<file path="src/rtl/ptd_bank_if.sv">
// Bus bundle for the pulse-detector bank.
// The controller side is the master and drives the control and raw inputs.
// The bank is the slave and returns strobes, levels and the event count.
interface ptd_bank_if #(
  parameter int CHANNELS = 4,
  parameter int CNT_W    = 8
);
  logic                en;
  logic [1:0]          mode;
  logic                clr;
  logic [CHANNELS-1:0] pulse;
  logic [CHANNELS-1:0] pulse_out;
  logic [CHANNELS-1:0] level;
  logic                event_any;
  logic [CNT_W-1:0]    event_count;

  modport master (
    output en, mode, clr, pulse,
    input  pulse_out, level, event_any, event_count
  );

  modport slave (
    input  en, mode, clr, pulse,
    output pulse_out, level, event_any, event_count
  );
endinterface

</file>
<file path="src/rtl/ptd_bank.sv">
// Bank of independent pulse channels.
// Each channel is processed in four steps:
//   1. Synchronise the raw input.
//   2. Debounce it into a stable level.
//   3. Qualify level edges against en/mode.
//   4. Emit a one-cycle strobe in the cycle after the level changes.
// A shared saturating counter tallies the strobes.
module ptd_bank #(
  parameter int CHANNELS        = 4,
  parameter int SYNC_STAGES     = 2,
  parameter int DEBOUNCE_CYCLES = 16,
  parameter int CNT_W           = 8
) (
  input logic        clk,
  input logic        rst_n,
  ptd_bank_if.slave  bus
);

  localparam int DW = $clog2(DEBOUNCE_CYCLES + 1);
  localparam int PW = $clog2(CHANNELS + 1);
  localparam int SW = CNT_W + PW;
  localparam logic [DW-1:0]    DB_LAST = DW'(DEBOUNCE_CYCLES - 1);
  localparam logic [CNT_W-1:0] CNT_MAX = '1;

  logic [SYNC_STAGES-1:0] sync_ff [CHANNELS];
  logic [DW-1:0]          db_cnt  [CHANNELS];
  logic [CHANNELS-1:0]    level_r;
  logic [CHANNELS-1:0]    pend;
  logic [CHANNELS-1:0]    pulse_out_r;
  logic                   event_any_r;
  logic [CNT_W-1:0]       count_r;

  logic [CHANNELS-1:0]    sync_bit;
  logic [CHANNELS-1:0]    accept;
  logic                   rise_ok;
  logic                   fall_ok;
  logic [PW-1:0]          n_strobe;
  logic [SW-1:0]          sum;

  // Edge qualification uses en/mode as they are on the edge where the level flips.
  // The qualified result is parked in pend and becomes pulse_out one edge later.
  always_comb begin
    rise_ok  = bus.en && ((bus.mode == 2'b00) || (bus.mode == 2'b10));
    fall_ok  = bus.en && ((bus.mode == 2'b01) || (bus.mode == 2'b10));
    sync_bit = '0;
    accept   = '0;
    n_strobe = '0;
    for (int i = 0; i < CHANNELS; i++) begin
      sync_bit[i] = sync_ff[i][SYNC_STAGES-1];
      accept[i]   = (sync_bit[i] != level_r[i]) && (db_cnt[i] == DB_LAST) &&
                    (sync_bit[i] ? rise_ok : fall_ok);
      n_strobe    = n_strobe + PW'(pend[i]);
    end
    sum = SW'(count_r) + SW'(n_strobe);
  end

  // Per-channel synchroniser, debounce counter and accepted level.
  always_ff @(posedge clk) begin
    if (!rst_n) begin
      for (int i = 0; i < CHANNELS; i++) begin
        sync_ff[i] <= '0;
        db_cnt[i]  <= '0;
      end
      level_r <= '0;
      pend    <= '0;
    end else begin
      for (int i = 0; i < CHANNELS; i++) begin
        sync_ff[i] <= {sync_ff[i][SYNC_STAGES-2:0], bus.pulse[i]};
        if (sync_bit[i] == level_r[i]) begin
          db_cnt[i] <= '0;
        end else if (db_cnt[i] == DB_LAST) begin
          level_r[i] <= sync_bit[i];
          db_cnt[i]  <= '0;
        end else begin
          db_cnt[i] <= db_cnt[i] + 1'b1;
        end
      end
      pend <= accept;
    end
  end

  // Strobe outputs and saturating event counter.
  // The counter updates on the same edge that raises pulse_out.
  // A clear wins over any strobes arriving on that edge.
  always_ff @(posedge clk) begin
    if (!rst_n) begin
      pulse_out_r <= '0;
      event_any_r <= 1'b0;
      count_r     <= '0;
    end else begin
      pulse_out_r <= pend;
      event_any_r <= |pend;
      if (bus.clr)
        count_r <= '0;
      else if (sum > SW'(CNT_MAX))
        count_r <= CNT_MAX;
      else
        count_r <= sum[CNT_W-1:0];
    end
  end

  assign bus.pulse_out   = pulse_out_r;
  assign bus.level       = level_r;
  assign bus.event_any   = event_any_r;
  assign bus.event_count = count_r;

endmodule
</file>
<file path="src/flat_wrapper.sv">
// flat-port wrapper written by rule: the top's interface ports become plain ports
module ptd_bank_flat 
#(
  parameter int CHANNELS        = 4,
  parameter int SYNC_STAGES     = 2,
  parameter int DEBOUNCE_CYCLES = 16,
  parameter int CNT_W           = 8
)
  (clk, rst_n, bus_en, bus_mode, bus_clr, bus_pulse, bus_pulse_out, bus_level, bus_event_any, bus_event_count);
  ptd_bank_if #(.CHANNELS(CHANNELS), .CNT_W(CNT_W)) bus_i ();
  input logic clk;
  input logic rst_n;
  input wire logic [$bits(bus_i.en)-1:0] bus_en;
  input wire logic [$bits(bus_i.mode)-1:0] bus_mode;
  input wire logic [$bits(bus_i.clr)-1:0] bus_clr;
  input wire logic [$bits(bus_i.pulse)-1:0] bus_pulse;
  output wire logic [$bits(bus_i.pulse_out)-1:0] bus_pulse_out;
  output wire logic [$bits(bus_i.level)-1:0] bus_level;
  output wire logic [$bits(bus_i.event_any)-1:0] bus_event_any;
  output wire logic [$bits(bus_i.event_count)-1:0] bus_event_count;
  assign bus_i.en = bus_en;
  assign bus_i.mode = bus_mode;
  assign bus_i.clr = bus_clr;
  assign bus_i.pulse = bus_pulse;
  assign bus_pulse_out = bus_i.pulse_out;
  assign bus_level = bus_i.level;
  assign bus_event_any = bus_i.event_any;
  assign bus_event_count = bus_i.event_count;
  ptd_bank #(.CHANNELS(CHANNELS), .SYNC_STAGES(SYNC_STAGES), .DEBOUNCE_CYCLES(DEBOUNCE_CYCLES), .CNT_W(CNT_W)) u_core (.clk(clk), .rst_n(rst_n), .bus(bus_i));
endmodule
</file>
<file path="config.mk">
export PLATFORM = ihp-sg13g2
export DESIGN_NAME = ptd_bank_flat
export DESIGN_NICKNAME = d
export VERILOG_FILES = /design/src/rtl/ptd_bank_if.sv /design/src/rtl/ptd_bank.sv /design/src/flat_wrapper.sv
export SDC_FILE = /design/constraint.sdc
export NUM_CORES = 1
export LEC_CHECK = 0
export BUFFER_PORTS_ARGS = -buffer_cell sg13g2_buf_2
export CAP_MARGIN = 15
export CORE_UTILIZATION = 53
export CTS_BUF_LIST = sg13g2_buf_8
export CTS_CLUSTER_SIZE = 5
export DETAILED_ROUTE_END_ITERATION = 8
export HOLD_SLACK_MARGIN = 0.12
export PLACE_DENSITY = 0.79
export SLEW_MARGIN = 20
export SYNTH_ARGS = -nofsm -noshare
export SYNTH_HDL_FRONTEND = slang
export SYNTH_SLANG_ARGS = --single-unit
</file>
<file path="constraint.sdc">
create_clock -name clk -period 1.1 [get_ports clk]
set_input_delay 0.22 -clock clk [delete_from_list [all_inputs] [get_ports clk]]
set_output_delay 0.22 -clock clk [all_outputs]
set_load 0.02 [all_outputs]
</file>
Yosys cells after proc, flatten, opt, wreduce, memory -nomap -nowiden
Memories as Yosys holds them, arrays and structs flattened. Index checks and enable logic that the tools add are counted. Widths: inputs -> output; s select.

$add $sub $neg: 8. Bitwise gates (word level): 21. Order comparisons: 1. Eq/ne operators: 14. Muxes and demuxes: 67. Reductions and logical operators: 19.

Operator list (count): $mux 5 (12); $mux 1 (50); $add 5x1->5 const B (4); $eq 5x4->1 const B (4); $or 1x1->1 (16); $gt 11x8->1 const B (1); $logic_and 1x1->1 (10); $add 8x3->9 (1); $mux 2 (4); $mux 8 (1); $reduce_and 2->1 (4); $add 3x1->3 (2); $not 1->1 (5); $eq 1x1->1 (4); $ne 1x1->1 (4); $reduce_or 4->1 (1); $add 1x1->2 (1); $eq 2x1->1 const B (1); $eq 2x2->1 const B (1); $logic_not 2->1 (1); $logic_or 1x1->1 (2); $reduce_or 2->1 (1).

Memories kept: 2. Register bits after elaboration: 21. Word-level logic and storage cells: 140. Input bits: 10. Memory bits (writable): 28. Output and inout bits: 17.

Memory list: u_core.db_cnt (depth 4, bits a word 5, rd ports 4, clocked after Yosys merged registers in 0, wr ports 4, line ptd_bank.sv:26) `logic [DW-1:0] db_cnt [CHANNELS];`; u_core.sync_ff (depth 4, bits a word 2, rd ports 4, clocked after Yosys merged registers in 0, wr ports 4, line ptd_bank.sv:25) `logic [SYNC_STAGES-1:0] sync_ff [CHANNELS];`.

Depth between registers and ports, before layout
Gate-level depths: netlist (run 1). An unclocked memory read counts as a cell.

Word-level depth: 8. Gate-level depth with buffers: 7. Mapped depth without buffers: 5.

Worst setup path before layout (run 1)
Ideal clock, no wire load.

Path type: register to register. Start: register u_core.count_r[1] (netlist: u_core.bus.event_count[1]). End: register u_core.count_r[6] (netlist: u_core.bus.event_count[6]). Period minus slack after synthesis: 1.153 ns. Required time: 0.962 ns. Cell stages (with the launch flop): 8. Arrival time: 1.015 ns. Path slack: -0.053 ns. Library setup time: 0.138 ns. Path buffers: 2. Path through: dfrbpq_1 -> buf_8 -> o21ai_1 -> a21o_1 -> a221oi_1 -> buf_4 -> nand3_1 -> a221oi_1.

Word-level cells in the longest chain between the ends: 3.

Ends and longest elaborated chain: start: declaration (line ptd_bank.sv:31) `logic [CNT_W-1:0] count_r;`; start signal: assignment (line ptd_bank.sv:98) `count_r <= sum[CNT_W-1:0];`; $add 8x3->9 * (line ptd_bank.sv:54) `sum = SW'(count_r) + SW'(n_strobe);`; $gt 11x8->1 (line ptd_bank.sv:95) `else if (sum > SW'(CNT_MAX))`; $mux 8 * (line ptd_bank.sv:95).

Every way passes the cells marked *; elsewhere a longest branch is shown, timed or not. A chain may end at the register's enable or synchronous reset.

Final worst setup path (run 1)
Start: register u_core.pend[1]. End: register u_core.count_r[6] (netlist: u_core.bus.event_count[6]).

Word-level cells in the longest chain between the ends: 6.

Ends and longest elaborated chain: start: declaration (line ptd_bank.sv:28) `logic [CHANNELS-1:0] pend;`; start signal: assignment (line ptd_bank.sv:78) `pend <= accept;`; $add 1x1->2 * (line ptd_bank.sv:52) `n_strobe = n_strobe + PW'(pend[i]);`; $add 3x1->3 * (2 in series) (line ptd_bank.sv:52); $add 8x3->9 * (line ptd_bank.sv:54); $gt 11x8->1 (line ptd_bank.sv:95); $mux 8 * (line ptd_bank.sv:95).

Marked as above.

==> reports/qor.yml, run 1 <==
run_status:
  status: "finished clean"
synth:
  ys_top_cells_by_area: "dfrbpq_1, nor2_1, xor2_1, xnor2_1, nand2_1"
  ys_seq_area_share_pct: 57.0
  synth_cells: 232
  ys_seq_elements: 49
  synth_flop_cell: "dfrbpq_1"
  synth.top_cell.area_share_pct: 57.0
  synth.distinct_cells: 28
  postSynthAreaPerCell_um2: 18.1
  synth_top_area_cell: "dfrbpq_1"
  syn_area_um2: 4210
  yosys_warnings: 1
sta:
  hold_viol_final: 0
  skew_ns: 0.00286
  setup_tns_ns: 0
  post-route-period-util_pct: 99.2
  rsz0062_at_grt: "yes"
  slew_violations: 0
  fmax_ghz: 0.917
  min_period_ns: 1.09
  setup_slack_ns: 0.00931
  tightest_slew_ns: 0.242
  setup_viol: 0
  drv_fanout: 0
  slew_headroom_pct: 90.3
placement:
  hpwlAfterDp_mm: 4.74
  numPortBuffers: 26
  routabilityCongestion: 0.505
  place_ws_ns: -0.0205
setup_path:
  path_max_fanout: 6
  critPathLaunchType: "flop"
  crit_top_cell: "a221oi_1"
  slowest_delay_ns: 0.21
  path_class: "reg -> reg"
  end_kind: "flop"
  cp.required_ns: 1.13
  critical_path_arrival_ns: 1.12
  crit_chain: "o21ai_1 > a21o_1 > a221oi_1 > buf_2 > nand3_1 > a221oi_1"
  cpMaxStageDelayCell: "dfrbpq_2"
finish:
  synthToLayoutAreaGrowth_pct: 22.7
  n_antenna_cell: 0
  drive_gt1_share_pct: 14.5
  layout.nets: 342
  fillers: 374
  multi_input_area_um2: 1670
  register_area_um2: 2410
detailed_routing:
  wl_per_cell_um: 18.2
  wl_mm: 6.14
  drtIter0Drc: 90
  routed_via_density: 5.09
  vias: 1716
  first_pass_iters: 4
  drc: 0
  ant_nets: 0
global_routing:
  globalRouteTotalUtil_pct: 5.89
  grt_max_degree: 9
  grt_pass1_vias: 1790
  grt_pass1_wl_mm: 10.3
  overflow: 0
  antenna_found_initial: 0
clock_tree:
  numCtsBuffers: 9
  clock_latency_ns: 0.17
  clock_sinks: 49
  cts.clk_slew.worst_paths_ns: 0.03
  postCtsHoldBufs: 0
  cts_tree: "built"
  htree_levels: 3
  clk_path_buf_depth: 2
  clockRootBuffer: "buf_8"
die:
  die_area_um2: 15400
  io_pins: 27
  taps: 0
  fp.dieW_um: 124
  start_util_pct: 54.5
  core_area_um2: 7720
  num_rows: 23
  die_h_um: 124
power:
  power_w: 0.00359
  max-vdd-ir-drop_mv: 10.3
  p_leak_nw: 186
  cellPowerDensity_nw_per_um2: 694
flow_run:
  maxCapViolations: 0
min_path:
  hold_path_class: "in -> reg"
worst max-delay path: cells and delay by family, from the launching register on:
family	cells	cell delay [ns]
AOI/OAI and AO/OA	4	0.50
buffers and inverters	1	0.15
DFF	1	0.21
and+or+nand+nor	1	0.09
cell families (layout without fill, tap and decap cells):
| kind of cell | count (synthesis) | count (layout) | share of synthesized area [%] |
|---|---|---|---|
| AO/OA/AOI/OAI | 32 | 32 | 7.59 |
| XOR/XNOR | 25 | 25 | 8.62 |
| buffers and inverters | 14 | 71 | 3.36 |
| flip-flops | 49 | 49 | 57.0 |
| other | 1 | 49 | 0.172 |
| AND/OR/NAND/NOR | 111 | 111 | 23.2 |
area by class of cell:
class	instances	share of cell area (%)
clock buffer	9	4.11
clock inverter	7	0.738
inverter	5	0.527
multi-input combinational	168	32.4
sequential	49	46.6
tie	49	6.88
timing repair buffer	50	8.75
cells in the final DEF, fill, tap and decap left out, types with 9 or more instances in the layout:
cell type / Yosys / layout
tiehi: 1 / 49
dfrbpq_1: 49 / 45
nor2_1: 34 / 34
buf_2: 1 / 31
nand2_1: 22 / 22
buf_1: 4 / 17
o21ai_1: 14 / 14
and2_1: 13 / 13
xor2_1: 13 / 13
inv_1: 5 / 12
xnor2_1: 12 / 12
buf_8: 2 / 11
nand3_1: 10 / 10
a21oi_1: 11 / 10
nand4_1: 9 / 9
what timing repair did:
item	in CTS	in global routing
gates resized for setup	2	3
endpoints found under the setup margin	1	7
pin swaps	1	6
setup buffers	0	2
cell usage after synthesis, drive strengths merged, types with 4 or more instances:
cell and instances:
a21oi 11, and2 13, and4 6, buf 9, dfrbpq 49, inv 5
nand2 22, nand3 10, nand4 9, nor2 34, nor3 4, nor4 4
o21ai 14, xnor2 12, xor2 13
through the flow:
stage	instance area, µm²	cells	util, %	hold slack [ns]
2_1_floorplan	4560	280	-	0.249
3_3_place_gp	4880	319	63.2	0.250
3_5_place_dp	4880	319	63.2	0.253
4_1_cts	5140	335	66.5	0.191
5_1_grt	5170	337	66.9	0.189
6_report	5170	337	66.9	0.200
layer usage:
| metal | track usage [%] | wire length (µm) | up-vias |
|---|---|---|---|
| Metal1 | - | - | 994 |
| Metal2 | 16.3 | 3560 | 683 |
| Metal3 | 8.28 | 2400 | 39 |
| Metal4 | 0 | 169 | 0 |
| Metal5 | 0 | 0 | - |
report_power, final:
group	total, W	switching [W]	internal, W
sequential	0.00244	0.00000730	0.00243
clock	0.00107	0.000447	0.000621
combinational	0.0000818	0.0000509	0.0000308
worst paths after layout:
check / start / end / slack (ns) / cells past startpoint
setup / recovery: u_core.pend[1] / u_core.bus.event_count[6] / 0.009 / 6
hold / removal: bus_pulse[2] / u_core.sync_ff[2][0] / 0.20 / 2
setup reg to reg: u_core.pend[1] / u_core.bus.event_count[6] / 0.009 / 6
hold reg to reg: u_core.sync_ff[1][0] / u_core.sync_ff[1][1] / 0.26 / 1
flip-flops by register name (all words and copies together), names as in the netlist:
register and cells:
u_core.bus.pulse_out 4, u_core.pend 4, u_core.db_cnt 20, u_core.bus.event_any 1, u_core.bus.event_count 8, u_core.sync_ff 8, u_core.bus.level 4
(Power assumes the default switching activity.)
==> run 2: changes to the inputs <==
- ABC_AREA: default -> 1
- PLACE_DENSITY: 0.79 -> default
- PLACE_DENSITY_LB_ADDON: default -> 0.15
- RECOVER_POWER: default -> 50
==> run 2 against run 1 <==
Hold slack got worse by 0.010 ns. Critical path depth rose by 7. Global-route usage fell by 0.32 points. Cell count rose by 7.4%. Maximum frequency fell by 18%. Worst setup slack got worse by 0.24 ns. Die area fell by 3.7%. The run now ends with setup timing unresolved. Final area fell by 2.6%.
==> reports/qor.yml, run 2 <==
finish:
  drive_gt1_share_pct: 12.4  # was 14.5%
  n_antenna_cell: 0  # unchanged
  regMostFlops: "u_core.db_cnt"  # unchanged
  final_util_pct: 70.0  # was 66.9%
  synthToLayoutAreaGrowth_pct: 26.0  # was 22.7%
  final_common_cell: "inv_1"  # was tiehi
  layout.nets: 367  # was 342
  largest_reg_flops: 20  # unchanged
  design_area_um2: 5030  # was 5170 µm²
  fillers: 357  # was 374
  mostFrequentLayoutCells: "inv_1, tiehi, dfrbpq_1, buf_1, nor2_1"  # was tiehi, dfrbpq_1, nor2_1, buf_2, nand2_1
power:
  max-vdd-ir-drop_mv: 6.22  # was 10.3 mV
  power_w: 0.00355  # was 0.00359 W
  cellPowerDensity_nw_per_um2: 706  # was 694 nW/µm²
  p_leak_nw: 157  # was 186 nW
global_routing:
  grt_max_degree: 9  # unchanged
  overflow: 0  # unchanged
  globalRouteTotalUtil_pct: 5.56  # was 5.89%
  grt_pass1_vias: 1658  # was 1790
  grt_pass1_wl_mm: 9.01  # was 10.3 mm
  antenna_found_initial: 0  # unchanged
synth:
  postSynthAreaPerCell_um2: 16.1  # was 18.1 µm²
  ys_seq_area_share_pct: 60.1  # was 57.0%
  yosysMostFrequentCell: "inv_1"  # was dfrbpq_1
  ys_seq_elements: 49  # unchanged
  yosys_warnings: 1  # unchanged
  ys_top_cells_by_area: "dfrbpq_1, inv_1, nor2_1, nand2_1, a21oi_1"  # was dfrbpq_1, nor2_1, xor2_1, xnor2_1, nand2_1
  synth_top_area_cell: "dfrbpq_1"  # unchanged
  syn_area_um2: 3990  # was 4210 µm²
  synth_cells: 248  # was 232
  synth.distinct_cells: 21  # was 28
  synth_flop_cell: "dfrbpq_1"  # unchanged
  synth.top_cell.area_share_pct: 60.1  # was 57.0%
  synth_common_cells: "inv_1, dfrbpq_1, nor2_1, nand2_1, a21oi_1"  # was dfrbpq_1, nor2_1, nand2_1, o21ai_1
die:
  fp.dieW_um: 122  # was 124 µm
  core_area_um2: 7190  # was 7720 µm²
  taps: 0  # unchanged
  start_util_pct: 55.6  # was 54.5%
  die_area_um2: 14800  # was 15400 µm²
  die_h_um: 122  # was 124 µm
  io_pins: 27  # unchanged
  num_rows: 22  # was 23
clock_tree:
  numCtsBuffers: 9  # unchanged
  postCtsHoldBufs: 0  # unchanged
  cts.clk_slew.worst_paths_ns: 0.03  # about the same
  clockRootBuffer: "buf_8"  # unchanged
  clock_latency_ns: 0.17  # about the same
  htree_levels: 3  # unchanged
  clk_path_buf_depth: 2  # unchanged
  cts_tree: "built"  # unchanged
  clock_sinks: 49  # unchanged
detailed_routing:
  route.metal4.wl_um: 97  # was 169 µm
  first_pass_iters: 4  # unchanged
  drc: 0  # unchanged
  route.metal3.wl_mm: 2.08  # was 2.40 mm
  vias: 1625  # was 1716
  routed.top_layer: "Metal4"  # unchanged
  ant_nets: 0  # unchanged
  wl_mm: 5.35  # was 6.14 mm
  drtIter0Drc: 56  # was 90
  routed_via_density: 4.49  # was 5.09
  wl_per_cell_um: 14.8  # was 18.2 µm
  wl_metal2_mm: 3.18  # was 3.56 mm
placement:
  numPortBuffers: 26  # unchanged
  hpwlAfterDp_mm: 4.06  # was 4.74 mm
  routabilityCongestion: 0.471  # was 0.505
  place_area_um2: 4700  # was 4880 µm²
setup_path:
  path_class: "reg -> reg"  # unchanged
  cp.required_ns: 1.15  # was 1.13 ns
  critical_path_arrival_ns: 1.38  # was 1.12 ns
  end_kind: "flop"  # unchanged
  critPathLaunchType: "flop"  # unchanged
  path_max_fanout: 4  # was 6
sta:
  hold_viol_final: 0  # unchanged
  skew_ns: 0.00315  # was 0.00286 ns
  slew_violations: 0  # unchanged
  setup_tns_ns: -1.63  # was 0 ns
  setup_slack_ns: -0.230  # was 0.00931 ns
  min_period_ns: 1.33  # was 1.09 ns
  post-route-period-util_pct: 121  # was 99.2%
  tightest_slew_ns: 0.233  # was 0.242 ns
  drv_fanout: 0  # unchanged
  setup_viol: 8  # was 0
  rsz0062_at_grt: "yes"  # unchanged
  whs_ns: 0.190  # was 0.200 ns
  fmax_ghz: 0.752  # was 0.917 GHz
  slew_headroom_pct: 90.7  # was 90.3%
run_status:
  failed_checks: "setup timing"
  status: "complete, but fails checks"  # was finished clean
flow_run:
  maxCapViolations: 0  # unchanged
min_path:
  hold_path_class: "in -> reg"  # unchanged
## run 2: changes by cell type after synthesis, moves of 6 or more
cell	delta
a21oi_1	+10
and4_1	-6
inv_1	+46
and2_1	-13
nand4_1	-9
xor2_1	-11
nor3_1	+7
nand2_1	+7
## run 2: final cells by class
class	instances	area, µm²	share of cell area, %
Sequential cell	49	2400	47.8
Clock buffer	9	212	4.22
Tie cell	49	356	7.07
Clock inverter	7	38.1	0.757
Timing Repair Buffer	52	406	8.08
Multi-Input combinational cell	143	1320	26.3
Inverter	53	292	5.81
## run 2: what timing repair did
item                       4_1_cts  5_1_grt
gates resized for setup          9        1
setup endpoints to repair        8       10
pin swaps                        6        3
setup buffers                    7        3
## run 2: logic make-up after synthesis
kind of cell | Yosys count | share of synthesized area, %
AND/OR/NAND/NOR | 101 | 20.8
XOR/XNOR | 11 | 4.00
other | 1 | 0.182
flip-flops | 49 | 60.1
AO/OA/AOI/OAI | 31 | 7.18
buffers and inverters | 55 | 7.68
## run 2: metrics by stage
step | setup WS [ns] | std cells
2_1_floorplan | -0.146 | 296
3_5_place_dp | -0.214 | 337
6_report | -0.230 | 362
4_1_cts | -0.201 | 360
3_3_place_gp | -0.150 | 337
5_1_grt | -0.356 | 362
## run 2: final timing paths
| path | startpoint | endpoint | slack (ns) | cells past startpoint |
|---|---|---|---|---|
| worst max-delay path | u_core.pend[1] | u_core.bus.event_count[0] | -0.23 | 13 |
| worst min-delay path | bus_pulse[0] | u_core.sync_ff[0][0] | 0.19 | 3 |
| worst max register to register | u_core.pend[1] | u_core.bus.event_count[0] | -0.23 | 13 |
| worst min register to register | u_core.sync_ff[2][0] | u_core.sync_ff[2][1] | 0.25 | 2 |
## run 2: worst max-delay path: stages, from the launching register on
cell,delay [ns]
dfrbpq_2,0.20
inv_2,0.03
nand2_2,0.05
nand3_1,0.11
nand2_2,0.07
xor2_1,0.15
buf_1,0.11
buf_1,0.07
buf_1,0.07
buf_1,0.07
buf_1,0.06
buf_1,0.08
xnor2_1,0.10
a21oi_2,0.06
## run 2: where the power goes
group	internal [W]	switching (W)
registers	0.00243	0.00000544
logic	0.0000179	0.0000485
clock network	0.000620	0.000427
## run 2: routing by layer
metal   vias to the layer above  global-route usage, %
Metal4                        0                      0
Metal1                      979                      -
Metal2                      628                   15.2
Metal3                       18                   7.91
Metal5                        -                      0
==> run 3: changes to the inputs <==
- CORE_UTILIZATION: 53 -> 58
- PLACE_DENSITY: default -> 0.82
- PLACE_DENSITY_LB_ADDON: 0.15 -> default
- clock period: 1.1 -> 1.28 ns (I/O delays scaled with it)
==> run 3 against run 2 <==
The flow still finishes with violations (setup timing). Wire length rose by 6.6%. Highest routed layer unchanged. Maximum frequency fell by 2.0%. Largest cell class unchanged. Power fell by 14%. Largest power group unchanged. Core utilization rose by 5.9 points. Register-to-register slack improved by 0.15 ns. Critical path depth rose by 1. Clock power fell by 13%.
==> reports/qor.yml, run 3 (same netlist as run 2, synthesis figures left out) <==
die:
  die_h_um: 118  # was 122 µm
  fp.dieW_um: 118  # was 122 µm
  taps: 0  # unchanged
  core_area_um2: 6550  # was 7190 µm²
  io_pins: 27  # unchanged
  num_rows: 21  # was 22
  start_util_pct: 60.9  # was 55.6%
  die_area_um2: 13900  # was 14800 µm²
sta:
  tightest_slew_ns: 0.231  # was 0.233 ns
  min_period_ns: 1.36  # was 1.33 ns
  post-route-period-util_pct: 106  # was 121%
  slew_violations: 0  # unchanged
  slew_headroom_pct: 90.8  # was 90.7%
  skew_ns: 0.00186  # was 0.00315 ns
  fmax_ghz: 0.737  # was 0.752 GHz
  whs_ns: 0.228  # was 0.190 ns
  rsz0062_at_grt: "yes"  # unchanged
  drv_fanout: 0  # unchanged
  setup_slack_ns: -0.0775  # was -0.230 ns
  hold_viol_final: 0  # unchanged
  setup_viol: 6  # was 8
run_status:
  status: "complete, but fails checks"  # unchanged
  failed_checks: "setup timing"  # unchanged
placement:
  place_inst: 331  # was 337
  place_ws_ns: -0.0933  # was -0.214 ns
  routabilityCongestion: 0.457  # was 0.471
  hpwlAfterDp_mm: 4.27  # was 4.06 mm
  numPortBuffers: 26  # unchanged
detailed_routing:
  wl_mm: 5.71  # was 5.35 mm
  ant_nets: 0  # unchanged
  drtIter0Drc: 74  # was 56
  vias: 1622  # was 1625
  wl_per_cell_um: 16.1  # was 14.8 µm
  drc: 0  # unchanged
  routed_via_density: 4.57  # was 4.49
  first_pass_iters: 4  # unchanged
power:
  max-vdd-ir-drop_mv: 7.92  # was 6.22 mV
  pwr-share-comb_pct: 1.9  # about the same
  internal_power_w: 0.00264  # was 0.00307 W
  p_clk_share_pct: 29.7  # was 29.5%
  swShare_pct: 13.8  # was 13.6%
  power_w: 0.00306  # was 0.00355 W
  power.share.sequential_pct: 68.4  # was 68.6%
  cellPowerDensity_nw_per_um2: 615  # was 706 nW/µm²
  p_leak_nw: 123  # was 157 nW
  switchingPower_w: 0.000423  # was 0.000481 W
global_routing:
  grt_max_degree: 9  # unchanged
  antenna_found_initial: 0  # unchanged
  globalRouteTotalUtil_pct: 5.97  # was 5.56%
  overflow: 0  # unchanged
  grt_pass1_wl_mm: 9.23  # was 9.01 mm
  grt_pass1_vias: 1622  # was 1658
finish:
  synthToLayoutAreaGrowth_pct: 24.7  # was 26.0%
  layout.nets: 360  # was 367
  drive_gt1_share_pct: 13.0  # was 12.4%
  final_common_cell: "inv_1"  # unchanged
  fin_cells: 355  # was 362
  final_util_pct: 76.0  # was 70.0%
  regMostFlops: "u_core.db_cnt"  # unchanged
  mostFrequentLayoutCells: "inv_1, tiehi, dfrbpq_1, nor2_1, buf_1"  # was inv_1, tiehi, dfrbpq_1, buf_1, nor2_1
  largest_reg_flops: 20  # unchanged
  n_antenna_cell: 0  # unchanged
clock_tree:
  clock_sinks: 49  # unchanged
  numCtsBuffers: 9  # unchanged
  htree_levels: 3  # unchanged
  cts_tree: "built"  # unchanged
  clockRootBuffer: "buf_8"  # unchanged
  clock_latency_ns: 0.17  # about the same
  clk_path_buf_depth: 2  # unchanged
  cts.clk_slew.worst_paths_ns: 0.03  # about the same
setup_path:
  critical_path_arrival_ns: 1.40  # was 1.38 ns
  critPathLaunchType: "flop"  # unchanged
  cp-startpoint: "u_core.pend[1]"  # unchanged
  reg2reg_from: "u_core.pend[1]"  # unchanged
  path_class: "reg -> reg"  # unchanged
  cp.required_ns: 1.32  # was 1.15 ns
  r2r_slack_ns: -0.08  # was -0.23 ns
  path_max_fanout: 3  # was 4
  end_kind: "flop"  # unchanged
min_path:
  hold_path_class: "in -> reg"  # unchanged
  hp-start: "bus_pulse[2]"  # was bus_pulse[0]
flow_run:
  maxCapViolations: 0  # unchanged
-- run 3: cell type report --
type,instances,area [µm²]
clock buffer,9,212
inverter,53,292
sequential,49,2400
timing repair buffer,45,359
multi-input combinational,143,1320
tie,49,356
clock inverter,7,38.1
fill,293,1570
-- run 3: repair_timing --
| action | in CTS | in global routing |
|---|---|---|
| setup buffers | 5 | 3 |
| gates resized for setup | 6 | 5 |
| setup endpoints to repair | 8 | 8 |
| pin swaps | 1 | 6 |
| hold buffers | 0 | 0 |
-- run 3: routing by layer --
| layer | routed length, µm | GRT usage, % | up-vias |
|---|---|---|---|
| Metal4 | 86 | 0 | 0 |
| Metal3 | 2150 | 8.23 | 17 |
| Metal5 | 0 | 0 | - |
| Metal2 | 3470 | 16.7 | 647 |
| Metal1 | - | - | 958 |
-- run 3: final timing paths --
| check | end | cells past startpoint |
|---|---|---|
| setup / recovery | u_core.bus.event_count[4] | 14 |
| hold / removal | u_core.sync_ff[2][0] | 3 |
| setup reg to reg | u_core.bus.event_count[4] | 14 |
| hold reg to reg | u_core.sync_ff[0][1] | 2 |
-- run 3: through the flow --
| stage | setup TNS [ns] | area (µm²) |
|---|---|---|
| finish | -0.346 | 4980 |
| global route | -1.13 | 4980 |
| CTS | 0 | 4960 |
| detailed placement | -0.461 | 4640 |
| global placement | 0 | 4640 |
| floorplan | 0 | 4340 |
-- run 3: critical path: stages (launching register included) --
cell      delay (ns)
dfrbpq_2        0.20
inv_2           0.03
nand2_2         0.04
nand3_1         0.12
nand3_1         0.08
nand2_1         0.08
nand2_2         0.06
nand2_2         0.07
a21oi_2         0.09
nor2b_2         0.04
nor2b_2         0.08
nor2_2          0.05
buf_1           0.08
xnor2_1         0.12
a21oi_2         0.09
-- run 3: power groups by stage --
stage,Clock [W],Combinational (W),Sequential [W]
global route,0.000992,0.0000687,0.00209
detailed placement,0,0.0000550,0.00211
CTS,0.000932,0.0000554,0.00209
global placement,0,0.0000536,0.00211
floorplan,0,0.0000377,0.00211
finish,0.000909,0.0000581,0.00209
